## src/rtl/mc_ctrl.sv

```systemverilog
// Multi-cycle control sequencer for the RV32I core: steps IF/ID/EX/MEM/WB,
// drives register/memory strobes, counts retired instructions, traps on faults.
module mc_ctrl #(
  parameter int TIMEOUT = 255,
  parameter int CNT_W   = 8
) (
  input  logic        clk,
  input  logic        rst,
  input  logic [6:0]  opcode,
  output logic        imem_req,
  input  logic        imem_ack,
  output logic        dmem_req,
  output logic        dmem_we,
  input  logic        dmem_ack,
  output logic        ir_we,
  output logic        pc_we,
  output logic        rf_we,
  output logic        retire,
  output logic [31:0] instret,
  output logic [2:0]  state,
  output logic        halt,
  output logic [1:0]  trap_cause
);

  typedef enum logic [2:0] {
    S_IF   = 3'd0,
    S_ID   = 3'd1,
    S_EX   = 3'd2,
    S_MEM  = 3'd3,
    S_WB   = 3'd4,
    S_TRAP = 3'd7
  } state_t;

  localparam logic [6:0] OPC_LUI    = 7'b0110111;
  localparam logic [6:0] OPC_AUIPC  = 7'b0010111;
  localparam logic [6:0] OPC_JAL    = 7'b1101111;
  localparam logic [6:0] OPC_JALR   = 7'b1100111;
  localparam logic [6:0] OPC_BRANCH = 7'b1100011;
  localparam logic [6:0] OPC_LOAD   = 7'b0000011;
  localparam logic [6:0] OPC_STORE  = 7'b0100011;
  localparam logic [6:0] OPC_OPIMM  = 7'b0010011;
  localparam logic [6:0] OPC_OP     = 7'b0110011;

  localparam logic [1:0] CAUSE_ILLEGAL = 2'd1;
  localparam logic [1:0] CAUSE_IMEM    = 2'd2;
  localparam logic [1:0] CAUSE_DMEM    = 2'd3;

  localparam logic [CNT_W-1:0] WAIT_LAST = CNT_W'(TIMEOUT - 1);

  state_t            state_q, state_d;
  logic [CNT_W-1:0]  wait_cnt_q, wait_cnt_d;
  logic [1:0]        trap_cause_q, trap_cause_d;
  logic [31:0]       instret_q, instret_d;
  logic              is_store_q, is_store_d;

  logic op_legal, op_branch, op_load, op_store;
  logic imem_req_c, ir_we_c, dmem_req_c, dmem_we_c, pc_we_c, rf_we_c, retire_c;

  always_comb begin
    op_branch = (opcode == OPC_BRANCH);
    op_load   = (opcode == OPC_LOAD);
    op_store  = (opcode == OPC_STORE);
    op_legal  = (opcode == OPC_LUI)   || (opcode == OPC_AUIPC) ||
                (opcode == OPC_JAL)   || (opcode == OPC_JALR)  ||
                (opcode == OPC_OPIMM) || (opcode == OPC_OP)    ||
                op_branch || op_load || op_store;
  end

  // Handshake: a request is held high for every cycle of its state; the
  // matching ack completes it on the rising edge where both are high. Acks
  // seen in any other state are ignored.
  always_comb begin
    state_d      = state_q;
    wait_cnt_d   = wait_cnt_q;
    trap_cause_d = trap_cause_q;
    is_store_d   = is_store_q;
    imem_req_c   = 1'b0;
    ir_we_c      = 1'b0;
    dmem_req_c   = 1'b0;
    dmem_we_c    = 1'b0;
    pc_we_c      = 1'b0;
    rf_we_c      = 1'b0;
    retire_c     = 1'b0;

    case (state_q)
      S_IF: begin
        imem_req_c = 1'b1;
        ir_we_c    = imem_ack;
        if (imem_ack) begin
          state_d    = S_ID;
          wait_cnt_d = '0;
        end else if (wait_cnt_q == WAIT_LAST) begin
          state_d      = S_TRAP;
          trap_cause_d = CAUSE_IMEM;
        end else begin
          wait_cnt_d = wait_cnt_q + CNT_W'(1);
        end
      end
      S_ID: begin
        if (!op_legal) begin
          state_d      = S_TRAP;
          trap_cause_d = CAUSE_ILLEGAL;
        end else begin
          state_d = S_EX;
        end
      end
      S_EX: begin
        // MEM must not look at opcode again, so the access direction is kept.
        is_store_d = op_store;
        if (op_load || op_store) begin
          state_d    = S_MEM;
          wait_cnt_d = '0;
        end else if (op_branch) begin
          pc_we_c    = 1'b1;
          retire_c   = 1'b1;
          state_d    = S_IF;
          wait_cnt_d = '0;
        end else begin
          state_d = S_WB;
        end
      end
      S_MEM: begin
        dmem_req_c = 1'b1;
        dmem_we_c  = is_store_q;
        if (dmem_ack) begin
          wait_cnt_d = '0;
          if (is_store_q) begin
            pc_we_c  = 1'b1;
            retire_c = 1'b1;
            state_d  = S_IF;
          end else begin
            state_d = S_WB;
          end
        end else if (wait_cnt_q == WAIT_LAST) begin
          state_d      = S_TRAP;
          trap_cause_d = CAUSE_DMEM;
        end else begin
          wait_cnt_d = wait_cnt_q + CNT_W'(1);
        end
      end
      S_WB: begin
        rf_we_c    = 1'b1;
        pc_we_c    = 1'b1;
        retire_c   = 1'b1;
        state_d    = S_IF;
        wait_cnt_d = '0;
      end
      S_TRAP: begin
        state_d = S_TRAP;
      end
      default: begin
        state_d    = S_IF;
        wait_cnt_d = '0;
      end
    endcase

    instret_d = retire_c ? instret_q + 32'd1 : instret_q;
  end

  always_ff @(posedge clk or posedge rst) begin
    if (rst) begin
      state_q      <= S_IF;
      wait_cnt_q   <= '0;
      trap_cause_q <= 2'd0;
      instret_q    <= 32'd0;
      is_store_q   <= 1'b0;
    end else begin
      state_q      <= state_d;
      wait_cnt_q   <= wait_cnt_d;
      trap_cause_q <= trap_cause_d;
      instret_q    <= instret_d;
      is_store_q   <= is_store_d;
    end
  end

  // Reset is asynchronous, so strobes are masked by rst directly.
  assign imem_req   = imem_req_c & ~rst;
  assign ir_we      = ir_we_c    & ~rst;
  assign dmem_req   = dmem_req_c & ~rst;
  assign dmem_we    = dmem_we_c  & ~rst;
  assign pc_we      = pc_we_c    & ~rst;
  assign rf_we      = rf_we_c    & ~rst;
  assign retire     = retire_c   & ~rst;
  assign halt       = (state_q == S_TRAP) & ~rst;
  assign state      = state_q;
  assign instret    = instret_q;
  assign trap_cause = trap_cause_q;

endmodule

```

## config.mk

```make
export PLATFORM = ihp-sg13g2
export DESIGN_NAME = mc_ctrl
export DESIGN_NICKNAME = d
export VERILOG_FILES = /design/src/rtl/mc_ctrl.sv
export SDC_FILE = /design/constraint.sdc
export NUM_CORES = 1
export LEC_CHECK = 0
export BUFFER_PORTS_ARGS = -buffer_cell sg13g2_buf_2
export CORE_UTILIZATION = 48
export CTS_BUF_LIST = sg13g2_buf_8 sg13g2_buf_16
export CTS_CLUSTER_DIAMETER = 150
export DETAILED_ROUTE_END_ITERATION = 16
export GPL_TIMING_DRIVEN = 0
export PLACE_DENSITY_LB_ADDON = 0.2
export SLEW_MARGIN = 10
export SYNTH_ARGS = -nofsm -noshare
export SYNTH_HDL_FRONTEND = slang
export SYNTH_SLANG_ARGS = --single-unit
```

## constraint.sdc

```tcl
create_clock -name clk -period 1.9 [get_ports clk]
set_input_delay 0.095 -clock clk [delete_from_list [all_inputs] [get_ports clk]]
set_output_delay 0.095 -clock clk [all_outputs]
set_load 0.005 [all_outputs]
```

# After elaboration in Yosys (flattened, before gate mapping)
# Index checks and enable logic that the tools add are counted.
# totals
wordCells,81
out_inout_bits,45
reg_bits,46
in_bits,11
# classes
n_eq_ne,21
muxes,30
n_reduce_logical,14
bitwise_logic,9
add_sub_neg,2
# ops
op,n
$mux W8,5
$add A32 B1 Y32 const B,1
$pmux W8 S4,1
$eq A7 B6 Y1 const B,3
$eq A7 B7 Y1 const B,3
$mux W3,7
$pmux W3 S5,1
$eq A7 B5 Y1 const B,2
$mux W2,5
$ne A2 B2 Y1 const B,5
$logic_or A1 B1 Y1,9
$mux W1,9
$add A8 B1 Y8 const B,1
$eq A8 B8 Y1 const B,1
$and A1 B1 Y1,7
$eq A7 B2 Y1 const B,1
$eq A3 B2 Y1 const B,2
$eq A3 B3 Y1 const B,2
$pmux W2 S3,1
$reduce_and A6 Y1,1
$eq A3 B1 Y1 const B,1
$logic_not A3 Y1,1
$ne A3 B3 Y1 const B,1
$pmux W1 S3,1
other kinds (4),5

# Longest topological paths before layout
# Gate-level depths: netlist of run 1.
# depth
ltp_word,11
depth_mapped,8
depth_no_buf,5

# Worst setup path after synthesis of run 1
# No wires, ideal clock.
# synth_path
path_type,register -> register
from,reg instret_q[7] (netlist: instret[7])
to,reg instret_q[25] (netlist: instret[25])
required_time_ns,1.772
arrival_time_ns,1.093
setup_ns,0.128
n_path_buf,1
slack_ns,0.680
period_less_slack_ns,1.220
path_stages_with_launch,7
cell_sequence,dfrbpq_1 > nand4_1 > nor4_2 > nand4_1 > buf_4 > nor3_1 > xnor2_1
# synth_via
elab_chain_len,1
# synth_rtl
element,line_no,text
from (decl),53,"logic [31:0] instret_q, instret_d;"
from (signal assigned),171,instret_q <= instret_d;
$add A32 B1 Y32,157,instret_d = retire_c ? instret_q + 32'd1 : instret_q;
# No other way between the ends.
# A chain may end at the register's enable or synchronous reset.

# Worst setup path after layout of run 1
# layout_path
from,reg state_q[2] (netlist: state[2])
to,out retire
# layout_via
elab_chain_len,3
elab_cells_between_ends,5
classes_between,eq/ne (3); mux (1); bitwise (1)
# layout_rtl
element,line_no,text
from (decl),50,"state_t state_q, state_d;"
from (signal assigned),168,state_q <= state_d;
$eq A3 B3 Y1 / $eq A3 B2 Y1 (equally long branches),85,case (state_q)
$pmux W1 S3 *,85,
$and A1 B1 Y1 *,183,assign retire = retire_c & ~rst;
to (decl),18,"output logic retire,"
# Every way passes the cells marked *; elsewhere a longest branch is shown, timed or not.

==> results.md, run 1 <==
- Maximum VDD drop: 0.00444 V
- Hold Vio Cnt, Final: 0
- Clock transition at the registers of the reported paths: ~0.030 ns
- First-pass GRT wire length: 13,700 um
- Worst Tran Pin Value: approximately 0.51 ns
- Pwr dens: 501 mW/mm^2
- # Max-Cap Violations: 0
- Tcrit/Tclk final: slightly below 90%
- Largest cells by area after synthesis: dfrbpq_1 (50%), xor2_1 (7.4%), nand2_1 (4.4%)
- Number of global-route vias before repair: 2,178
- Fillers: about 490
- Top cell type's share of synthesized area: around half
- Crit-path most repeated cell: buf_2
- Synth Flop Type: dfrbpq_1
- Setup ws final: about 0.23 ns
- Crit-path leading delay family: buffers and inverters
- LEAKAGE: roughly 260 nW
- Critical Path RT: ~1.8 ns
- CTS Buf Count: 9
- Max clock buf depth: 2
- Share of cells above drive strength 1: between 20% and 30%
- Skew final: between 0.0015 and 0.002 ns
- CORE AREA: slightly above 0.009 mm^2
- I/O Pins: 56
- CTS tree: done
- Setup violators final: 0
- Area of the multi-input gates: approximately 0.0020 mm^2
- CTS root buf: buf_8
- Mapped Nets: ~280
- Avg WL per Cell: between 20 and 25 um
- Busiest layer in global routing: Metal2
- Tap Cells: 0
- CP Max Fanout: 8
- Max-fanout violation count: 0
- GP Congestion: roughly 0.5
- Area occupied by registers: roughly 0.0023 mm^2
- RSZ-0062 raised after global routing: false
- Max incr delay on CP: 0.19 ns
- Rel. slew slack: roughly 80%
- CTS H-tree lvls: 3
- Metal2 global-route usage: between 10% and 20%
- Metal4 usage in global routing: 0%
- Type of the most critical hold path: in -> reg
- Final WL: ~8400 um
- Hold_ws: between 0.1 and 0.15 ns
- Outcome: finished, final reports clean
- Critical path class: reg -> out
- Worst EP arrival: approximately 1.6 ns
- Minimum clock period: ~1.7 ns
- I/O Buffers: 55
- CTS Sinks: 46
- Die H: between 100 and 150 um
- Total track usage: around 6.9%
- Antenna violations before repair: 0
- Post-synth cell types: 28
- Register area share after synthesis: between 50 and 60%
- DR vias/cell: a little over 6
- Die width: 132 um
- Startpoint type of the worst setup path: register
- Layout area overhead: 18.7%
- FF+latch count, synth: 46
- Post-Syn Area: 0.00449 mm^2
- Synthesis Warnings: 1
- Vias: 2,114
- Final antenna-violating net count: 0
- Worst path slowest cell: dfrbpq_1
- Setup Total Neg Slack: 0 ns
- Grt total ovfl: 0
- Slew Viols, Final: 0
- Commonest cells post-synth: dfrbpq_1 (46), nand2_1 (27), xor2_1 (23)
- GR Util Metal3: under 10%
- First-iteration detailed-routing DRC count: ~110
- Cell taking the most area after synthesis: dfrbpq_1
- Starting Density: about half
- Die area: around 0.017 mm^2
- Critical Path Sink Type: output pin
- Worst skew pair latency: 0.17 ns
- Post-Place Setup Slack: approximately 0.29 ns
- Drt pass-1 iters: 4
- Post-CTS setup repair buffer count: 0
- Largest net degree at the start of global routing: 9
- Nets: 361
- Ant. Diodes: 0
- Top achievable clock speed: 0.601 GHz
- Worst path cell trace: buf_2 -> buf_1 -> nand2b_1 -> nor2_1 -> a221oi_1 -> buf_1 -> buf_2 -> buf_2 -> nor2_1 -> buf_1 -> buf_2
- Final HPWL DP: about 6600 um
- Row count: 25
- Mapped Cells: around 270
- DRC: 0
- Most numerous cell in the Yosys netlist: dfrbpq_1
- Avg Inst Size Synth: 16.7 um^2
- CP Buf/Inv Count: 7
logic make-up (layout without fill, tap and decap cells):
family                    after synthesis  after routing  share of synthesized area [%]
xor gates and xnor gates               34             34                           11.0
and+or+nand+nor                       129            129                           27.9
AOI/OAI and AO/OA                      30             30                           6.39
DFF                                    46             46                           50.2
buffers and inverters                  29            111                           4.49
sequential cells by signal, indices dropped and copies added, names as in the netlist:
signal and count:
instret 32, is_store_q 1, wait_cnt_q 8, state 3, trap_cause 2
layout make-up:
cell class | count | share of cell area (%)
Clock inverter | 2 | 0.204
Timing Repair Buffer | 71 | 11.6
Buffer | 13 | 2.15
Multi-Input combinational cell | 193 | 38.1
Clock buffer | 9 | 3.99
Inverter | 16 | 1.63
Sequential cell | 46 | 42.3
where the power goes:
part           switching, W  internal (W)
registers         0.0000745       0.00143
clock network      0.000244      0.000351
logic              0.000329      0.000237
total              0.000648       0.00202
path summary, 6_finish.rpt:
check                                 start       endpoint  slack [ns]  depth (start not counted)
worst max register to register     state[2]     instret[6]        0.28                         10
worst max-delay path               state[2]         retire        0.23                         11
min in group asynchronous               rst  wait_cnt_q[5]        0.31                          3
worst min register to register  instret[31]    instret[31]        0.28                          1
worst min-delay path              opcode[5]     is_store_q        0.12                          3
max in group asynchronous               rst  trap_cause[1]        1.29                          4
worst reg2reg max path: cells and delay by family, from the launching register on:
kind | cells | stage delay, ns
compound gates | 1 | 0.09
buf+inv | 5 | 0.64
flops | 1 | 0.18
xor+xnor | 1 | 0.15
simple gates | 3 | 0.43
layout by cell type (no fill, tap or decap):
master    synthesis  layout
a21oi_1           6       6
a21o_1            2       2
nor3_2            6       6
and4_1            5       5
buf_2             3      59
nor2_1           12      12
nor4_2            2       2
o21ai_1          20      20
dfrbpq_1         46      46
nor4_1            9       9
buf_8             0       9
nor2b_1           5       5
nand3b_1          4       4
a22oi_1           1       1
xor2_1           23      23
xnor2_1          11      11
inv_1            16      18
nand2b_1          6       6
buf_4             2       2
or3_1             1       1
nand3_1          12      12
nand4_1           8       8
or2_1             4       4
and3_1            2       2
nand2_1          27      27
nor3_1           20      20
a221oi_1          1       1
and2_1            6       6
buf_1             8      23
repair_timing:
action	in CTS	in global routing
endpoints found under the hold margin	0	0
gates resized for setup	0	1
hold buffers	0	0
setup endpoints to repair	0	1
through the flow:
step,cells,util (%),cell area (um^2),power (W)
final,350,58.7,5330,0.00267
after global routing,350,58.7,5330,0.00279
after CTS,350,58.7,5330,0.00268
after detailed placement,339,56.2,5100,0.00208
after global placement,323,55.0,4990,0.00205
after floorplan,268,-,4490,0.00185
routing by layer:
metal | vias to the layer above | wire, um
Metal1 | 1122 | -
Metal2 | 967 | 4960
Metal3 | 25 | 3330
Metal4 | 0 | 101
Metal5 | - | 0
Note: power is estimated with default switching activity, not from simulation.
==> run 2: changes to the inputs <==
--- a/config.mk
+++ b/config.mk
@@ -11,6 +11,7 @@
 export CTS_CLUSTER_DIAMETER = 150
 export DETAILED_ROUTE_END_ITERATION = 16
 export GPL_TIMING_DRIVEN = 0
+export HOLD_SLACK_MARGIN = 0.15
 export PLACE_DENSITY_LB_ADDON = 0.2
 export SLEW_MARGIN = 10
 export SYNTH_ARGS = -nofsm -noshare
==> run 2 against run 1 <==
- utilization up 0.18 points
- hold slack better by 0.065 ns
- total power up 0.13%
- sequential cell count unchanged
- combinational power about the same
- non-clock buffer count up 1
- final area up 0.31%
- critical path type unchanged
==> results.md, run 2 (synthesis results as in run 1) <==
- Post-Place Setup Slack: 0.287 ns (unchanged)
- Die H: 132 um (unchanged)
- Ant. Diodes: 0 (unchanged)
- Worst Tran Pin Value: 0.512 ns (was 0.506 ns)
- Critical path class: reg -> out (unchanged)
- Hold path depth: 4 (was 3)
- Minimum clock period: 1.67 ns (about the same)
- Final antenna-violating net count: 0 (unchanged)
- Drt pass-1 iters: 4 (unchanged)
- Vias: 2,108 (was 2,114)
- Reg2Reg Depth: 10 (unchanged)
- CTS tree: done (unchanged)
- Grt total ovfl: 0 (unchanged)
- Tcrit/Tclk final: 87.8% (was 87.6%)
- Hold Vio Cnt, Final: 0 (unchanged)
- Hold_ws: 0.182 ns (was 0.117 ns)
- Worst EP arrival: 1.57 ns (about the same)
- Starting Density: 49.5% (unchanged)
- Antenna violations before repair: 0 (unchanged)
- Type of the most critical hold path: in -> reg (unchanged)
- Slew Viols, Final: 0 (unchanged)
- Commonest non-fill, non-tap cell in the layout: buf_2 (unchanged)
- Total track usage: 6.88% (about the same)
- Avg WL per Cell: 23.9 um (was 24.0 um)
- Utilization after layout: 58.9% (was 58.7%)
- Tap Cells: 0 (unchanged)
- Final WL: 8400 um (was 8390 um)
- Critical Path Sink Type: output pin (unchanged)
- Startpoint type of the worst setup path: register (unchanged)
- CTS H-tree lvls: 3 (unchanged)
- Maximum VDD drop: 0.00444 V (about the same)
- Fillers: 486 (was 487)
- Placement Cell Area: 0.00510 mm^2 (unchanged)
- Layout area overhead: 19.1% (was 18.7%)
- CTS Sinks: 46 (unchanged)
- Final instance area: 0.00534 mm^2 (was 0.00533 mm^2)
- DRC: 0 (unchanged)
- CTS root buf: buf_8 (unchanged)
- Rel. slew slack: 79.6% (was 79.8%)
- Most frequent cells in the layout: buf_2 (59), dfrbpq_1 (46), nand2_1 (27), buf_1 (23), xor2_1 (23) (unchanged)
- Nets: 362 (was 361)
- RSZ-0062 raised after global routing: false (unchanged)
- Top achievable clock speed: 0.600 GHz (was 0.601 GHz)
- Die area: 0.0173 mm^2 (unchanged)
- DR vias/cell: 6.01 (was 6.04)
- Clock transition at the registers of the reported paths: 0.03 ns (about the same)
- CTS Buf Count: 9 (unchanged)
- Max-fanout violation count: 0 (unchanged)
- I/O Pins: 56 (unchanged)
- Final HPWL DP: 6560 um (unchanged)
- I/O Buffers: 55 (unchanged)
- Largest net degree at the start of global routing: 9 (unchanged)
- Setup violators final: 0 (unchanged)
- Post-CTS setup repair buffer count: 0 (unchanged)
- Worst skew pair latency: 0.17 ns (about the same)
- # Max-Cap Violations: 0 (unchanged)
- Setup Total Neg Slack: 0 ns (unchanged)
- CORE AREA: 0.00907 mm^2 (unchanged)
- CP Max Fanout: 8 (unchanged)
- LEAKAGE: 260 nW (was 261 nW)
- Row count: 25 (unchanged)
- Skew final: 0.00263 ns (was 0.00184 ns)
- Setup ws final: 0.232 ns (was 0.235 ns)
- Number of flip-flops in the largest register: 32 (unchanged)
- First-iteration detailed-routing DRC count: 120 (was 105)
- Die width: 132 um (unchanged)
- Share of cells above drive strength 1: 22.2% (was 22.3%)
- Pwr dens: 500 mW/mm^2 (was 501 mW/mm^2)
- Outcome: finished, final reports clean (unchanged)
- Max clock buf depth: 2 (unchanged)
- GP Congestion: 0.486 (unchanged)
- Number of global-route vias before repair: 2,184 (was 2,178)
- Critical Path RT: 1.80 ns (about the same)
- First-pass GRT wire length: 13,700 um (about the same)
## run 2: changes by cell type in the layout (fill, tap and decap cells not counted)
cell / previous run / this run
dlygate4sd3_1: 0 / 1
## run 2: what timing repair did
action / CTS / global route
hold endpoints to repair: 1 / 0
resized for setup: 0 / 1
endpoints found under the setup margin: 0 / 1
hold buffers: 1 / 0
## run 2: final timing paths
path / to / slack [ns] / from
worst max-delay path: retire / 0.23 / state[2]
worst min-delay path: is_store_q / 0.18 / opcode[4]
worst max register to register: instret[6] / 0.28 / state[2]
worst min register to register: instret[31] / 0.28 / instret[31]
max in group asynchronous: trap_cause[1] / 1.29 / rst
min in group asynchronous: wait_cnt_q[5] / 0.31 / rst
## run 2: layout make-up
class	instances	area, um^2	share of cell area [%]
Clock buffer	9	212	3.97
Clock inverter	2	10.9	0.204
Sequential cell	46	2250	42.2
Timing Repair Buffer	72	633	11.9
Multi-Input combinational cell	193	2030	38.0
Buffer	13	114	2.14
Inverter	16	87.1	1.63
## run 2: critical path, stage by stage (launching register included)
cell and delay (ns):
dfrbpq_1 0.19, buf_2 0.09, buf_1 0.17, nand2b_1 0.13
nor2_1 0.04, a221oi_1 0.16, buf_1 0.16, buf_2 0.12
buf_2 0.14, nor2_1 0.06, buf_1 0.07, buf_2 0.07
## run 2: power breakdown
part	total [W]	internal [W]	switching (W)
Clock	0.000597	0.000351	0.000246
Combinational	0.000568	0.000238	0.000330
Sequential	0.00151	0.00143	0.0000745
Total	0.00267	0.00202	0.000650
## run 2: metal layers
metal / wire (um) / part of all wire [%] / vias up / track usage [%]
Metal3: 3330 / 40 / 23 / 9.74
Metal4: 78 / 0.93 / 0 / 0
Metal5: 0 / 0 / - / 0
Metal2: 4990 / 59 / 961 / 19.0
Metal1: - / - / 1124 / -
## run 2: stage by stage
stage,cells,power [W]
2_1_floorplan,268,0.00185
3_3_place_gp,323,0.00205
3_5_place_dp,339,0.00208
4_1_cts,351,0.00268
5_1_grt,351,0.00279
6_report,351,0.00267
==> run 3: changes to the inputs <==
--- a/config.mk
+++ b/config.mk
@@ -12,7 +12,9 @@
 export DETAILED_ROUTE_END_ITERATION = 16
 export GPL_TIMING_DRIVEN = 0
 export HOLD_SLACK_MARGIN = 0.15
+export MAX_ROUTING_LAYER = Metal4
 export PLACE_DENSITY_LB_ADDON = 0.2
+export REMOVE_ABC_BUFFERS = 1
 export SLEW_MARGIN = 10
 export SYNTH_ARGS = -nofsm -noshare
 export SYNTH_HDL_FRONTEND = slang
==> run 3 against run 2 <==
- first-iteration DRC count up 49%
- critical endpoint is now instret[22]
- sequential power about the same
- worst setup slack lost 0.022 ns
==> results.md, run 3 (synthesis results as in run 1) <==
- Outcome: finished, final reports clean (unchanged)
- Post-Place Setup Slack: 0.232 ns (was 0.287 ns)
- Worst path cell trace: buf_1 -> nor2_1 -> and4_1 -> a221oi_1 -> buf_1 -> buf_1 -> buf_1 -> nor3_1 -> xor2_1 (was buf_2 -> buf_1 -> nand2b_1 -> nor2_1 -> a221oi_1 -> buf_1 -> buf_2 -> buf_2 -> nor2_1 -> buf_1 -> buf_2)
- Reg2reg start: state[0] (was state[2])
- Critical Path RT: 1.95 ns (was 1.80 ns)
- DR vias/cell: 6.03 (was 6.01)
- Skew final: 0.00163 ns (was 0.00263 ns)
- Slew Viols, Final: 0 (unchanged)
- Largest net degree at the start of global routing: 9 (unchanged)
- Die area: 0.0173 mm^2 (unchanged)
- Type of the most critical hold path: in -> reg (unchanged)
- Layout area overhead: 17.3% (was 19.1%)
- Clk pwr share: 22.4% (about the same)
- Cts hold-fix bufs: 1 (unchanged)
- Routed length on Metal4: 229 um (was 78 um)
- Vias: 2,067 (was 2,108)
- Row count: 25 (unchanged)
- # Max-Cap Violations: 0 (unchanged)
- Hold Path Sink: state[0] (was is_store_q)
- Metal2 wire length: 4250 um (was 4990 um)
- Combinational Power Share: 20.5% (was 21.3%)
- LEAKAGE: 266 nW (was 260 nW)
- R2R Path End: instret[22] (was instret[6])
- Critical path class: reg -> reg (was reg -> out)
- Antenna violations before repair: 0 (unchanged)
- Crit-path leading delay family: buffers and inverters (unchanged)
- Busiest layer in global routing: Metal2 (unchanged)
- CP Max Fanout: 8 (unchanged)
- CTS tree: done (unchanged)
- Drt pass-1 iters: 4 (unchanged)
- First-iteration detailed-routing DRC count: 179 (was 120)
- CP Buf/Inv Count: 4 (was 7)
- Worst skew pair latency: 0.17 ns (about the same)
- Final antenna-violating net count: 0 (unchanged)
- Avg WL per Cell: 23.2 um (was 23.9 um)
- First-pass GRT wire length: 12,900 um (was 13,700 um)
- Total track usage: 9.13% (was 6.88%)
- Pwr dens: 496 mW/mm^2 (was 500 mW/mm^2)
- Metal4 usage in global routing: 0.245% (was 0%)
- Worst Tran Pin Value: 0.521 ns (was 0.512 ns)
- Share of cells above drive strength 1: 21.0% (was 22.2%)
- Reg2Reg Depth: 9 (was 10)
- Setup Total Neg Slack: 0 ns (unchanged)
- Top achievable clock speed: 0.592 GHz (was 0.600 GHz)
- Hold Vio Cnt, Final: 0 (unchanged)
- I/O Buffers: 55 (unchanged)
- Switch Pwr: 0.000616 W (was 0.000650 W)
- CTS H-tree lvls: 3 (unchanged)
- Number of global-route vias before repair: 2,117 (was 2,184)
- CTS Sinks: 46 (unchanged)
- Grt total ovfl: 0 (unchanged)
- Placement Cell Area: 0.00502 mm^2 (was 0.00510 mm^2)
- Hold path depth: 3 (was 4)
- Switching Fraction: 23.6% (was 24.3%)
- Internal: 0.00200 W (was 0.00202 W)
- Clock transition at the registers of the reported paths: 0.03 ns (about the same)
- CTS Buf Count: 9 (unchanged)
- Setup violators final: 0 (unchanged)
- DRC: 0 (unchanged)
- Ant. Diodes: 0 (unchanged)
- I/O Pins: 56 (unchanged)
- GR Util Metal3: 9.88% (was 9.74%)
- Tcrit/Tclk final: 88.9% (was 87.8%)
- Sequential Power Share: 57.1% (was 56.4%)
- Starting Density: 49.5% (unchanged)
- Utilization after layout: 58.0% (was 58.9%)
- Metal3 Routed Length: 3480 um (was 3330 um)
- Maximum VDD drop: 0.0107 V (was 0.00444 V)
- Flop2flop setup slack: 0.21 ns (was 0.28 ns)
- Number of flip-flops in the largest register: 32 (unchanged)
- Max-fanout violation count: 0 (unchanged)
- CTS root buf: buf_8 (unchanged)
- Max clock buf depth: 2 (unchanged)
- Crit-path most repeated cell: buf_1 (was buf_2)
- Commonest non-fill, non-tap cell in the layout: buf_2 (unchanged)
- Nets: 354 (was 362)
- Minimum clock period: 1.69 ns (was 1.67 ns)
- GP Congestion: 0.614 (was 0.486)
- Critical Path Sink Type: register (was output pin)
- Most frequent cells in the layout: buf_2 (55), dfrbpq_1 (46), nand2_1 (27), xor2_1 (23), buf_1 (21) (was buf_2 (59), dfrbpq_1 (46), nand2_1 (27), buf_1 (23), xor2_1 (23))
- Die width: 132 um (unchanged)
- Final HPWL DP: 6080 um (was 6560 um)
- Hold_sp: imem_ack (was opcode[4])
- Tap Cells: 0 (unchanged)
- CTS resizes: 0 (unchanged)
- Metal2 global-route usage: 17.0% (was 19.0%)
- Worst EP arrival: 1.74 ns (was 1.57 ns)
- Post-CTS setup repair buffer count: 0 (unchanged)
- Max incr delay on CP: 0.22 ns (was 0.19 ns)
- Die H: 132 um (unchanged)
- Fillers: 487 (was 486)
- CORE AREA: 0.00907 mm^2 (unchanged)
- Worst path slowest cell: buf_1 (was dfrbpq_1)
- Final WL: 7960 um (was 8400 um)
- Startpoint type of the worst setup path: register (unchanged)
- Rel. slew slack: 79.2% (was 79.6%)
- RSZ-0062 raised after global routing: false (unchanged)
- Setup ws final: 0.210 ns (was 0.232 ns)
- Final instance area: 0.00526 mm^2 (was 0.00534 mm^2)
run 3: cell types whose count changed in the layout (fill, tap and decap cells not counted), sizes merged:
cell  before  now
buf       93   85
run 3: how the worst max path moves through the flow:
stage | from | endpoint | slack [ns] | depth (start not counted)
CTS | state[0] | instret[22] | 0.21 | 9
finish | state[0] | instret[22] | 0.21 | 9
detailed placement | state[0] | instret[22] | 0.23 | 9
global route | state[0] | instret[19] | 0.07 | 9
floorplan | state[0] | instret[10] | -0.26 | 5
global placement | state[0] | instret[19] | -0.92 | 5
run 3: area by class of cell:
cell class | count | area, um^2 | area share [%]
clock buffers | 9 | 212 | 4.03
clock inverters | 2 | 10.9 | 0.207
inverters | 16 | 87.1 | 1.65
multi-input cells | 193 | 2030 | 38.6
flip-flops and latches | 46 | 2250 | 42.8
repair buffers | 77 | 668 | 12.7
run 3: power by group through the flow:
stage,Sequential (W),Combinational (W),Clock (W)
6_report,0.00149,0.000536,0.000585
5_1_grt,0.00150,0.000605,0.000634
4_1_cts,0.00149,0.000542,0.000599
3_5_place_dp,0.00150,0.000540,0
3_3_place_gp,0.00156,0.000441,0
2_1_floorplan,0.00153,0.000282,0
run 3: layer usage:
metal	share of wire, %	vias up
Metal1	-	1106
Metal2	53	919
Metal3	44	42
Metal4	2.9	0
Metal5	0	-
run 3: worst min-delay path, delay by kind of cell:
family	cells	cell delay [ns]
AO/OA/AOI/OAI	1	0.07
AND/OR/NAND/NOR	1	0.04
buffers and inverters	1	0.07
run 3: stage by stage:
stage,hold WS [ns],total power (W),instances
floorplan,0.200,0.00181,255
global placement,0.264,0.00200,310
detailed placement,0.270,0.00204,331
CTS,0.155,0.00263,343
global route,0.196,0.00274,343
finish,0.171,0.00261,343
